`config.mk`:
```
export PLATFORM = asap7
export DESIGN_NAME = load_store_unit
export DESIGN_NICKNAME = d
export VERILOG_FILES = /design/src/rtl/lsu_pkg.sv /design/src/rtl/lsu_align.sv /design/src/rtl/load_store_unit.sv
export SDC_FILE = /design/constraint.sdc
export NUM_CORES = 1
export LEC_CHECK = 0
export ABC_AREA = 1
export BUFFER_PORTS_ARGS = -buffer_cell BUFx2_ASAP7_75t_R
export CAP_MARGIN = 20
export CORE_MARGIN = 2
export CORE_UTILIZATION = 40
export CORNER = BC
export CTS_CLUSTER_SIZE = 14
export DETAILED_ROUTE_END_ITERATION = 6
export PLACE_DENSITY_LB_ADDON = 0.1
export SYNTH_ARGS = -nofsm -noshare
export SYNTH_HDL_FRONTEND = slang
export SYNTH_HIERARCHICAL = 1
export SYNTH_MINIMUM_KEEP_SIZE = 0
export SYNTH_SLANG_ARGS = --single-unit
```
`constraint.sdc`:
```
# times in ps, capacitances in fF
create_clock -name clk -period 340 [get_ports clk]
set_input_delay 34 -clock clk [delete_from_list [all_inputs] [get_ports clk]]
set_output_delay 34 -clock clk [all_outputs]
set_load 0.5 [all_outputs]
```
`src/rtl/lsu_pkg.sv`:
```
// Shared types and encodings for the load/store unit.
// LT_* values must match the downstream load sign extender.
package lsu_pkg;

    typedef enum logic [2:0] {
        IDLE,
        REQ,
        RESP,
        DONE,
        ERR
    } lsu_state_t;

    localparam logic [2:0] F3_B  = 3'b000;
    localparam logic [2:0] F3_H  = 3'b001;
    localparam logic [2:0] F3_W  = 3'b010;
    localparam logic [2:0] F3_BU = 3'b100;
    localparam logic [2:0] F3_HU = 3'b101;

    localparam logic [1:0] LT_NONE = 2'd0;
    localparam logic [1:0] LT_BYTE = 2'd1;
    localparam logic [1:0] LT_HALF = 2'd2;

    // funct3[1:0] encodes access size for every legal load and store
    function automatic logic [3:0] size_mask(input logic [1:0] sz);
        case (sz)
            2'b00:   return 4'b0001;
            2'b01:   return 4'b0011;
            default: return 4'b1111;
        endcase
    endfunction

endpackage

```
`src/rtl/lsu_align.sv`:
```
// Combinational lane steering: byte enables and store shifting one way,
// load data realignment and zero-padding the other.
module lsu_align
    import lsu_pkg::*;
#(
    parameter int DATA_WIDTH = 32
) (
    input  logic                  is_load,
    input  logic [2:0]            funct3,
    input  logic [1:0]            off,
    input  logic [DATA_WIDTH-1:0] wdata,
    input  logic [DATA_WIDTH-1:0] rdata,
    output logic [3:0]            be,
    output logic [DATA_WIDTH-1:0] wdata_sh,
    output logic                  err,
    output logic [DATA_WIDTH-1:0] rdata_al,
    output logic [1:0]            load_type
);

    logic                  legal;
    logic                  misaligned;
    logic [3:0]            base;
    logic [DATA_WIDTH-1:0] lane_mask;

    always_comb begin
        if (is_load) begin
            legal = funct3 inside {F3_B, F3_H, F3_W, F3_BU, F3_HU};
        end else begin
            legal = funct3 inside {F3_B, F3_H, F3_W};
        end

        case (funct3[1:0])
            2'b00:   misaligned = 1'b0;
            2'b01:   misaligned = off[0];
            default: misaligned = |off;
        endcase
        err = !legal || misaligned;

        base      = size_mask(funct3[1:0]);
        be        = base << off;
        lane_mask = {{8{base[3]}}, {8{base[2]}}, {8{base[1]}}, {8{base[0]}}};

        // loads never drive write lanes
        wdata_sh = is_load ? '0 : ((wdata & lane_mask) << {off, 3'b000});
        rdata_al = (rdata >> {off, 3'b000}) & lane_mask;

        case (funct3)
            F3_B:    load_type = LT_BYTE;
            F3_H:    load_type = LT_HALF;
            default: load_type = LT_NONE;
        endcase
    end

endmodule

```
`src/rtl/load_store_unit.sv`:
```
// Memory-stage unit: takes one load/store from execute, issues one word-aligned
// req/gnt/rvalid bus transaction and returns aligned, zero-padded load data.
module load_store_unit
    import lsu_pkg::*;
#(
    parameter int DATA_WIDTH     = 32,
    parameter int REG_ADDR_WIDTH = 5
) (
    input  logic                      clk,
    input  logic                      rst_n,
    input  logic                      ex_valid,
    output logic                      ex_ready,
    input  logic                      ex_is_load,
    input  logic                      ex_is_store,
    input  logic [2:0]                ex_funct3,
    input  logic [DATA_WIDTH-1:0]     ex_addr,
    input  logic [DATA_WIDTH-1:0]     ex_wdata,
    input  logic [REG_ADDR_WIDTH-1:0] ex_rd,
    output logic                      mem_req,
    input  logic                      mem_gnt,
    output logic                      mem_we,
    output logic [DATA_WIDTH-1:0]     mem_addr,
    output logic [3:0]                mem_be,
    output logic [DATA_WIDTH-1:0]     mem_wdata,
    input  logic                      mem_rvalid,
    input  logic [DATA_WIDTH-1:0]     mem_rdata,
    output logic                      wb_valid,
    output logic [REG_ADDR_WIDTH-1:0] wb_rd,
    output logic [DATA_WIDTH-1:0]     wb_data,
    output logic [1:0]                wb_load_type,
    output logic                      misalign_err
);

    lsu_state_t                state_q, state_d;
    logic [2:0]                f3_q, f3_d;
    logic [DATA_WIDTH-1:0]     addr_q, addr_d;
    logic [DATA_WIDTH-1:0]     wdata_q, wdata_d;
    logic [REG_ADDR_WIDTH-1:0] rd_q, rd_d;
    logic                      is_load_q, is_load_d;
    logic [DATA_WIDTH-1:0]     wb_data_q, wb_data_d;
    logic [1:0]                wb_lt_q, wb_lt_d;

    logic                  in_idle;
    logic                  accept;
    logic                  al_is_load;
    logic [2:0]            al_f3;
    logic [1:0]            al_off;
    logic [DATA_WIDTH-1:0] al_wdata;
    logic [3:0]            al_be;
    logic [DATA_WIDTH-1:0] al_wdata_sh;
    logic                  al_err;
    logic [DATA_WIDTH-1:0] al_rdata;
    logic [1:0]            al_lt;

    assign in_idle = (state_q == IDLE);
    assign accept  = ex_valid && in_idle && (ex_is_load || ex_is_store);

    // One aligner serves both phases: it checks the incoming op while idle,
    // then steers the captured op during the bus transaction.
    assign al_is_load = in_idle ? ex_is_load      : is_load_q;
    assign al_f3      = in_idle ? ex_funct3       : f3_q;
    assign al_off     = in_idle ? ex_addr[1:0]    : addr_q[1:0];
    assign al_wdata   = in_idle ? ex_wdata        : wdata_q;

    lsu_align #(.DATA_WIDTH(DATA_WIDTH)) u_align (
        .is_load   (al_is_load),
        .funct3    (al_f3),
        .off       (al_off),
        .wdata     (al_wdata),
        .rdata     (mem_rdata),
        .be        (al_be),
        .wdata_sh  (al_wdata_sh),
        .err       (al_err),
        .rdata_al  (al_rdata),
        .load_type (al_lt)
    );

    always_comb begin
        state_d   = state_q;
        f3_d      = f3_q;
        addr_d    = addr_q;
        wdata_d   = wdata_q;
        rd_d      = rd_q;
        is_load_d = is_load_q;
        wb_data_d = wb_data_q;
        wb_lt_d   = wb_lt_q;
        case (state_q)
            IDLE: begin
                if (accept) begin
                    f3_d      = ex_funct3;
                    addr_d    = ex_addr;
                    wdata_d   = ex_wdata;
                    rd_d      = ex_rd;
                    is_load_d = ex_is_load;
                    state_d   = ((ex_is_load && ex_is_store) || al_err) ? ERR : REQ;
                end
            end
            REQ: begin
                if (mem_gnt) begin
                    state_d = is_load_q ? RESP : IDLE;
                end
            end
            RESP: begin
                if (mem_rvalid) begin
                    wb_data_d = al_rdata;
                    wb_lt_d   = al_lt;
                    state_d   = DONE;
                end
            end
            DONE:    state_d = IDLE;
            ERR:     state_d = IDLE;
            default: state_d = IDLE;
        endcase
    end

    always_ff @(posedge clk or negedge rst_n) begin
        if (!rst_n) begin
            state_q <= IDLE;
        end else begin
            state_q <= state_d;
        end
    end

    // Payload registers are only observed through state-gated outputs.
    always_ff @(posedge clk) begin
        f3_q      <= f3_d;
        addr_q    <= addr_d;
        wdata_q   <= wdata_d;
        rd_q      <= rd_d;
        is_load_q <= is_load_d;
        wb_data_q <= wb_data_d;
        wb_lt_q   <= wb_lt_d;
    end

    assign ex_ready     = in_idle;
    assign mem_req      = (state_q == REQ);
    assign mem_we       = mem_req && !is_load_q;
    assign mem_addr     = mem_req ? {addr_q[DATA_WIDTH-1:2], 2'b00} : '0;
    assign mem_be       = mem_req ? al_be : '0;
    assign mem_wdata    = mem_req ? al_wdata_sh : '0;
    assign wb_valid     = (state_q == DONE);
    assign wb_rd        = wb_valid ? rd_q : '0;
    assign wb_data      = wb_valid ? wb_data_q : '0;
    assign wb_load_type = wb_valid ? wb_lt_q : '0;
    assign misalign_err = (state_q == ERR);

endmodule

```
==> results of run 1 <==
synthesized netlist by cell type, types with 2 or more instances:
cell type	n
NAND2x1_ASAP7_75t_R	170
OA21x2_ASAP7_75t_R	118
NOR2x1_ASAP7_75t_R	115
DFFHQNx1_ASAP7_75t_R	107
AND3x1_ASAP7_75t_R	88
INVx1_ASAP7_75t_R	84
AO21x1_ASAP7_75t_R	54
BUFx2_ASAP7_75t_R	37
OAI21x1_ASAP7_75t_R	26
AND2x2_ASAP7_75t_R	24
AOI21x1_ASAP7_75t_R	21
BUFx3_ASAP7_75t_R	19
BUFx4f_ASAP7_75t_R	9
AOI22x1_ASAP7_75t_R	8
OR2x2_ASAP7_75t_R	8
AOI211x1_ASAP7_75t_R	7
BUFx6f_ASAP7_75t_R	6
DFFASRHQNx1_ASAP7_75t_R	3
NAND2x2_ASAP7_75t_R	3
NOR2x2_ASAP7_75t_R	3
BUFx12f_ASAP7_75t_R	2
INVx2_ASAP7_75t_R	2
NAND3x1_ASAP7_75t_R	2
layout make-up:
class / instances / area share [%]
Tap cell: 118 / 2.64
Timing Repair Buffer: 338 / 19.8
Inverter: 87 / 3.08
Tie cell: 5 / 0.168
Clock inverter: 6 / 0.571
Timing Repair inverter: 2 / 0.146
Multi-Input combinational cell: 652 / 47.8
Clock buffer: 10 / 0.885
Sequential cell: 110 / 24.8
critical path: stages, from the launching register on:
cell	delay, ps
DFFASRHQNx1_ASAP7_75t_R	53
NAND2x2_ASAP7_75t_R	20
NOR2x2_ASAP7_75t_R	17
NOR2x1_ASAP7_75t_R	9
AO21x2_ASAP7_75t_R	25
BUFx3_ASAP7_75t_R	19
BUFx4f_ASAP7_75t_R	26
OA21x2_ASAP7_75t_R	25
AND3x1_ASAP7_75t_R	18
BUFx2_ASAP7_75t_R	14
registers in the layout (all words and copies together) (netlist names):
signal / cells
addr_q: 32
wb_data_q: 32
f3_q: 3
wb_lt_q: 2
rd_q: 5
state_q: 3
is_load_q: 1
wdata_q: 32
worst paths after layout:
kind / start / endpoint / cells past startpoint
min: ex_addr[15] / addr_q[15] / 3
max in group asynchronous: rst_n / state_q[1] / 4
min reg2reg: wb_data_q[19] / wb_data_q[19] / 2
max: state_q[0] / mem_be[3] / 9
min in group asynchronous: rst_n / state_q[0] / 4
max reg2reg: state_q[0] / wb_data_q[31] / 9
power by group through the flow:
| stage | clock, mW | sequential (mW) | combinational (mW) |
|---|---|---|---|
| 3_5_place_dp | 0 | 1.13 | 2.64 |
| 4_1_cts | 0.305 | 1.11 | 2.70 |
| 2_1_floorplan | 0 | 1.12 | 2.41 |
| 5_1_grt | 0.318 | 1.12 | 2.90 |
| 6_report | 0.299 | 1.11 | 2.76 |
| 3_3_place_gp | 0 | 1.13 | 2.64 |
metal layers:
| layer | share of wire (%) | wire length (µm) |
|---|---|---|
| M2 | 41 | 1150 |
| M3 | 45 | 1260 |
| M4 | 8.3 | 233 |
| M5 | 5.9 | 165 |
| M6 | 0 | 0 |
| M7 | 0 | 0 |
cell families after synthesis:
kind of cell / after synthesis / share of synthesized area, %
simple gates: 415 / 35.1
other cells: 2 / 0.0832
buf+inv: 160 / 10.3
compound gates: 236 / 23.8
flops: 110 / 30.8
metrics by stage:
stage / instance area [µm²] / power (mW) / instances
floorplan: 105 / 3.52 / 926
global placement: 120 / 3.77 / 1214
detailed placement: 120 / 3.77 / 1214
CTS: 128 / 4.11 / 1312
global route: 130 / 4.34 / 1328
finish: 130 / 4.17 / 1328
repair_timing:
item | CTS | global route
endpoints found under the setup margin | 36 | 36
setup buffers | 5 | 8
gates cloned | 0 | 3
endpoints found under the hold margin | 77 | 5
hold buffers | 77 | 5
pin swaps | 3 | 4
resized for setup | 5 | 14
==> impl_metrics.yaml, run 1 <==
status:
  run_status: "completed"
floorplan:
  num_io_pins: 223
  floorplan.die.height_um: 20.2
  floorplan.initialDensity_pct: 40.9
  floorplan.die_area_um2: 408
  rows: 59
  placeableCoreArea_um2: 257
  die_width_um: 20.2
clock_network:
  clockRootBuffer: "BUFx4_ASAP7_75t_R"
  cts.htree.levels: 3
  ctsLongestPathBuffers: 2
  cts_tree: "done"
  tritoncts_num_sinks: 110
  cts.reportedPaths.clkPinSlew_ps: 28
  worstSkewPairLatency_ps: 53
  cts-buffers-inserted: 9
synth:
  avgSynthCellArea_um2: 0.114
  synthArstFlopShare_pct: 2.73
  ys_seq_elements: 110
  mappedNetlistArea_um2: 105
  synth_top_cell_area_share_pct: 29.7
  synth.largest_area_cell: "DFFHQNx1_ASAP7_75t_R"
  ys.flop_type: "DFFHQNx1_ASAP7_75t_R"
  netlist-cell-type-count: 30
  yosys-top-cells-area: "DFFHQNx1_ASAP7_75t_R 30%, NAND2x1_ASAP7_75t_R 14%, OA21x2_ASAP7_75t_R 11%"
  yosys_warnings: 33
  count_of_mapped_cells_out_of_synthesis: 923
  synth_seq_area_share_pct: 30.8
global_route:
  maximum_number_of_pins_on_one_net_before_global_route_repair: 55
  first_global_vias: 7872
  globalRouteTotalUtil_pct: 8.03
  grt_first_pass_wirelength_mm: 4.25
  grt_use_m2_pct: 18.1
  grt_busiest_layer: "M2"
  grt.m3_usage_pct: 15.3
  grtUsagem4_pct: 3.02
  grt-ovfl-total: 0
place:
  dp_slack_ps: 16.5
  dp.final_hpwl_mm: 2.13
  globalplace.congestion: 0.559
  buffer_ports.inserted: 220
sta:
  timing_worst_slew_pin_value_ps: 120
  final_total_negative_setup_slack_ps: 0
  setup_repair_after_global_routing_missed_its_margin: "no"
  fin_ws_ps: 12.1
  fin_hold_ws_ps: 4.18
  finalCriticalPeriod_ps: 328
  final_hold_viol_count: 0
  fmax_ghz: 3.05
  post_route_fraction_of_the_period_consumed_by_the_critical_path_pct: 96.4
  timing.max_slew.rel_slack_pct: 62.5
  finClkSkew_ps: 4.46
  count_of_final_setup_violators: 0
  slew_viol_final: 0
finish:
  antennaDiodeCount: 0
  multi_input_comb_area_um2: 62.3
  post_route_cells_drive_above_1_share_pct: 43.5
  syn_to_final_growth_pct: 23.9
  layout.cells.most_common_list: "302 x BUFx2_ASAP7_75t_R, 169 x NAND2x1_ASAP7_75t_R, 118 x OA21x2_ASAP7_75t_R"
  fillerInstances: 1506
  layout_commonest_cell: "BUFx2_ASAP7_75t_R"
  register_area_um2: 32.3
  final_net_count: 1316
  final_util_pct: 50.6
worst_setup_path:
  setup.worst_path.start_class: "flop"
  cp.arrival_ps: 294
  crit_required_ps: 306
  worst-setup-path-type: "reg -> out"
  critical_path.endpoint_type: "primary output"
  r2r_setup_slack_ps: 79
  timing.critical_path.fanout_max: 25
pwr:
  comb_power_share_pct: 66.3
  pwr-share-clk_pct: 7.2
  netSwitchingPower_mw: 1.92
  total_leakage_power_nw: 79.3
  cell_internal_pwr_mw: 2.25
  seq_power_share_pct: 26.6
  vdd_ir_drop_max_v: 0.00934
  switching_share_pct: 46.1
  power_density_nw_per_um2: 32000
flow_run:
  cap_viol_max_count: 0
drt:
  first_pass_iters: 6
  dr_total_vias: 8445
  drt-initial-drc-count: 169
  post-route-drc-count: 0
  post_route_ant_nets: 0
  avgViaCountPerCell: 6.36
  wl_per_cell_um: 2.12
  wl_mm: 2.81
min_path:
  holdCritPathClass: "in -> reg"
No activity file was read; power rests on OpenSTA's default activity.
==> run 2, diff against run 1 <==
CELL_PAD_IN_SITES_DETAIL_PLACEMENT = 0   (was default)
CELL_PAD_IN_SITES_GLOBAL_PLACEMENT = 1   (was default)
CTS_BUF_LIST = BUFx2_ASAP7_75t_R   (was default)
==> impl_metrics.yaml, run 2 (synthesis results as in run 1) <==
status:
  run_status: "completed"
finish:
  layout.cells.most_common_list: "384 x BUFx2_ASAP7_75t_R, 169 x NAND2x1_ASAP7_75t_R, 118 x OA21x2_ASAP7_75t_R"
  layout_commonest_cell: "BUFx2_ASAP7_75t_R"
  antennaDiodeCount: 0
  largestRegisters: "addr_q (32), wb_data_q (32), wdata_q (32)"
  post_route_cells_drive_above_1_share_pct: 48.2
  final_net_count: 1404
  final_util_pct: 53.9
  syn_to_final_growth_pct: 31.8
worst_setup_path:
  critical_path.endpoint_type: "primary output"
  critPathSlowestCell: "DFFASRHQNx1_ASAP7_75t_R"
  critical_path.n_buffers_inverters: 3
  reg2regPathDepth: 14
  worst_path_dominant_cell_family: "simple AND/OR/NAND/NOR gates"
  cp_num_cells: 12
  worst-setup-path-type: "reg -> out"
  path_cells: "NAND2x2, NOR2x2, BUFx3, BUFx8, NOR2x1, AO21x1, NOR2x1, AOI21x1, NAND2x1, NAND2x1, AND3x1, BUFx2"
  cp.arrival_ps: 302
  crit_required_ps: 306
  worst_path_largest_cell_delay_ps: 56
  setup.worst_path.start_class: "flop"
  timing.critical_path.fanout_max: 32
floorplan:
  floorplan.initialDensity_pct: 40.9
  floorplan.die.height_um: 20.2
  num_io_pins: 223
  die_width_um: 20.2
  rows: 59
  placeableCoreArea_um2: 257
  floorplan.die_area_um2: 408
sta:
  post_route_fraction_of_the_period_consumed_by_the_critical_path_pct: 99.0
  slew_viol_final: 0
  fmax_ghz: 2.97
  timing_worst_slew_pin_value_ps: 146
  setup_repair_after_global_routing_missed_its_margin: "yes"
  finalCriticalPeriod_ps: 336
  finClkSkew_ps: 6.32
  final_total_negative_setup_slack_ps: 0
  timing.max_slew.rel_slack_pct: 54.4
  count_of_final_setup_violators: 0
  final_hold_viol_count: 0
global_route:
  maximum_number_of_pins_on_one_net_before_global_route_repair: 75
  globalRouteTotalUtil_pct: 8.25
  grt-ovfl-total: 0
  first_global_vias: 8195
  grt_first_pass_wirelength_mm: 4.36
drt:
  wl_per_cell_um: 2.11
  m3RoutedLength_mm: 1.43
  m2_length_mm: 1.16
  avgViaCountPerCell: 6.31
  post-route-drc-count: 0
  dr_total_vias: 8930
  post_route_ant_nets: 0
  wl_mm: 2.99
  m4_wirelength_um: 223
  first_pass_iters: 2
  drt-initial-drc-count: 139
clock_network:
  worstSkewPairLatency_ps: 55
  ctsLongestPathBuffers: 2
  cts_tree: "done"
  cts.htree.levels: 3
  cts.reportedPaths.clkPinSlew_ps: 45
  tritoncts_num_sinks: 110
  clockRootBuffer: "BUFx2_ASAP7_75t_R"
  cts-buffers-inserted: 9
pwr:
  vdd_ir_drop_max_v: 0.0108
  power_density_nw_per_um2: 31700
  total_leakage_power_nw: 84.6
min_path:
  holdCritPathClass: "in -> reg"
  hold_path_depth: 4
flow_run:
  cap_viol_max_count: 0
place:
  buffer_ports.inserted: 220
  globalplace.congestion: 0.580
  dp.final_hpwl_mm: 2.15
run 2: cell count changes in the layout (fill, tap and decap cells not counted), sizes merged:
cell	delta
BUF	+89
INV	-3
CKINVDC	+3
NOR2	-1
run 2: final timing paths:
check,start,endpoint,slack (ps)
worst min register to register,wb_data_q[5],wb_data_q[5],46
worst min-delay path,mem_rdata[5],wb_data_q[5],5
worst max register to register,state_q[2],state_q[0],66
worst max-delay path,state_q[0],mem_wdata[28],4
max in group asynchronous,rst_n,state_q[1],315
min in group asynchronous,rst_n,state_q[0],10
run 2: timing repair:
action                                  CTS  global route
gates resized for setup                  14            38
endpoints found under the setup margin   36            36
hold buffers                            131            30
pin swaps                                 2            16
hold endpoints to repair                 79            25
setup buffers                            11            15
cloned                                    1             4
run 2: power breakdown:
group	leakage [nW]	switching, mW	internal (mW)
Clock	1.07	0.196	0.0628
Combinational	67.9	1.62	1.39
Sequential	15.6	0.189	0.922
Total	84.6	2.01	2.38
run 2: area by class of cell:
class	instances	area, µm²
timing repair inverter	2	0.408
timing repair buffer	427	33.6
sequential	110	32.3
fill	1517	119
clock inverter	6	1.12
clock buffer	10	0.729
inverter	87	4.02
multi-input combinational	651	62.7
tap	118	3.44
tie	5	0.219
run 2: worst register-to-register path: stages (launching register included):
cell	delay (ps)
DFFASRHQNx1_ASAP7_75t_R	55
NAND2x2_ASAP7_75t_R	12
NOR2x2_ASAP7_75t_R	10
BUFx6f_ASAP7_75t_R	15
NOR2x2_ASAP7_75t_R	8
AO21x2_ASAP7_75t_R	36
BUFx6f_ASAP7_75t_R	25
CKINVDCx8_ASAP7_75t_R	14
OR3x1_ASAP7_75t_R	18
OAI21x1_ASAP7_75t_R	11
AOI21x1_ASAP7_75t_R	10
INVx1_ASAP7_75t_R	10
AOI21x1_ASAP7_75t_R	11
AO31x2_ASAP7_75t_R	18
BUFx2_ASAP7_75t_R	12
run 2: per-stage QoR:
| step | std cells | cell area [µm²] | setup WS [ps] | hold WS (ps) | total power, mW |
|---|---|---|---|---|---|
| final | 1416 | 139 | 3.53 | 4.70 | 4.39 |
| after global routing | 1416 | 139 | -9.49 | 0.377 | 4.56 |
| after CTS | 1368 | 133 | 0.617 | 0.0547 | 4.16 |
| after detailed placement | 1209 | 120 | -0.674 | 29.6 | 3.78 |
| after global placement | 1209 | 120 | 5.93 | 29.8 | 3.78 |
| after floorplan | 926 | 105 | 60.0 | 17.1 | 3.52 |
run 2: per-layer routing:
metal	vias up	track usage [%]	share of wire [%]
M1	3690	-	-
M2	4712	17.4	39
M3	392	16.8	48
M4	136	2.91	7.5
M5	0	2.93	5.7
M6	0	0	0
M7	-	0	0
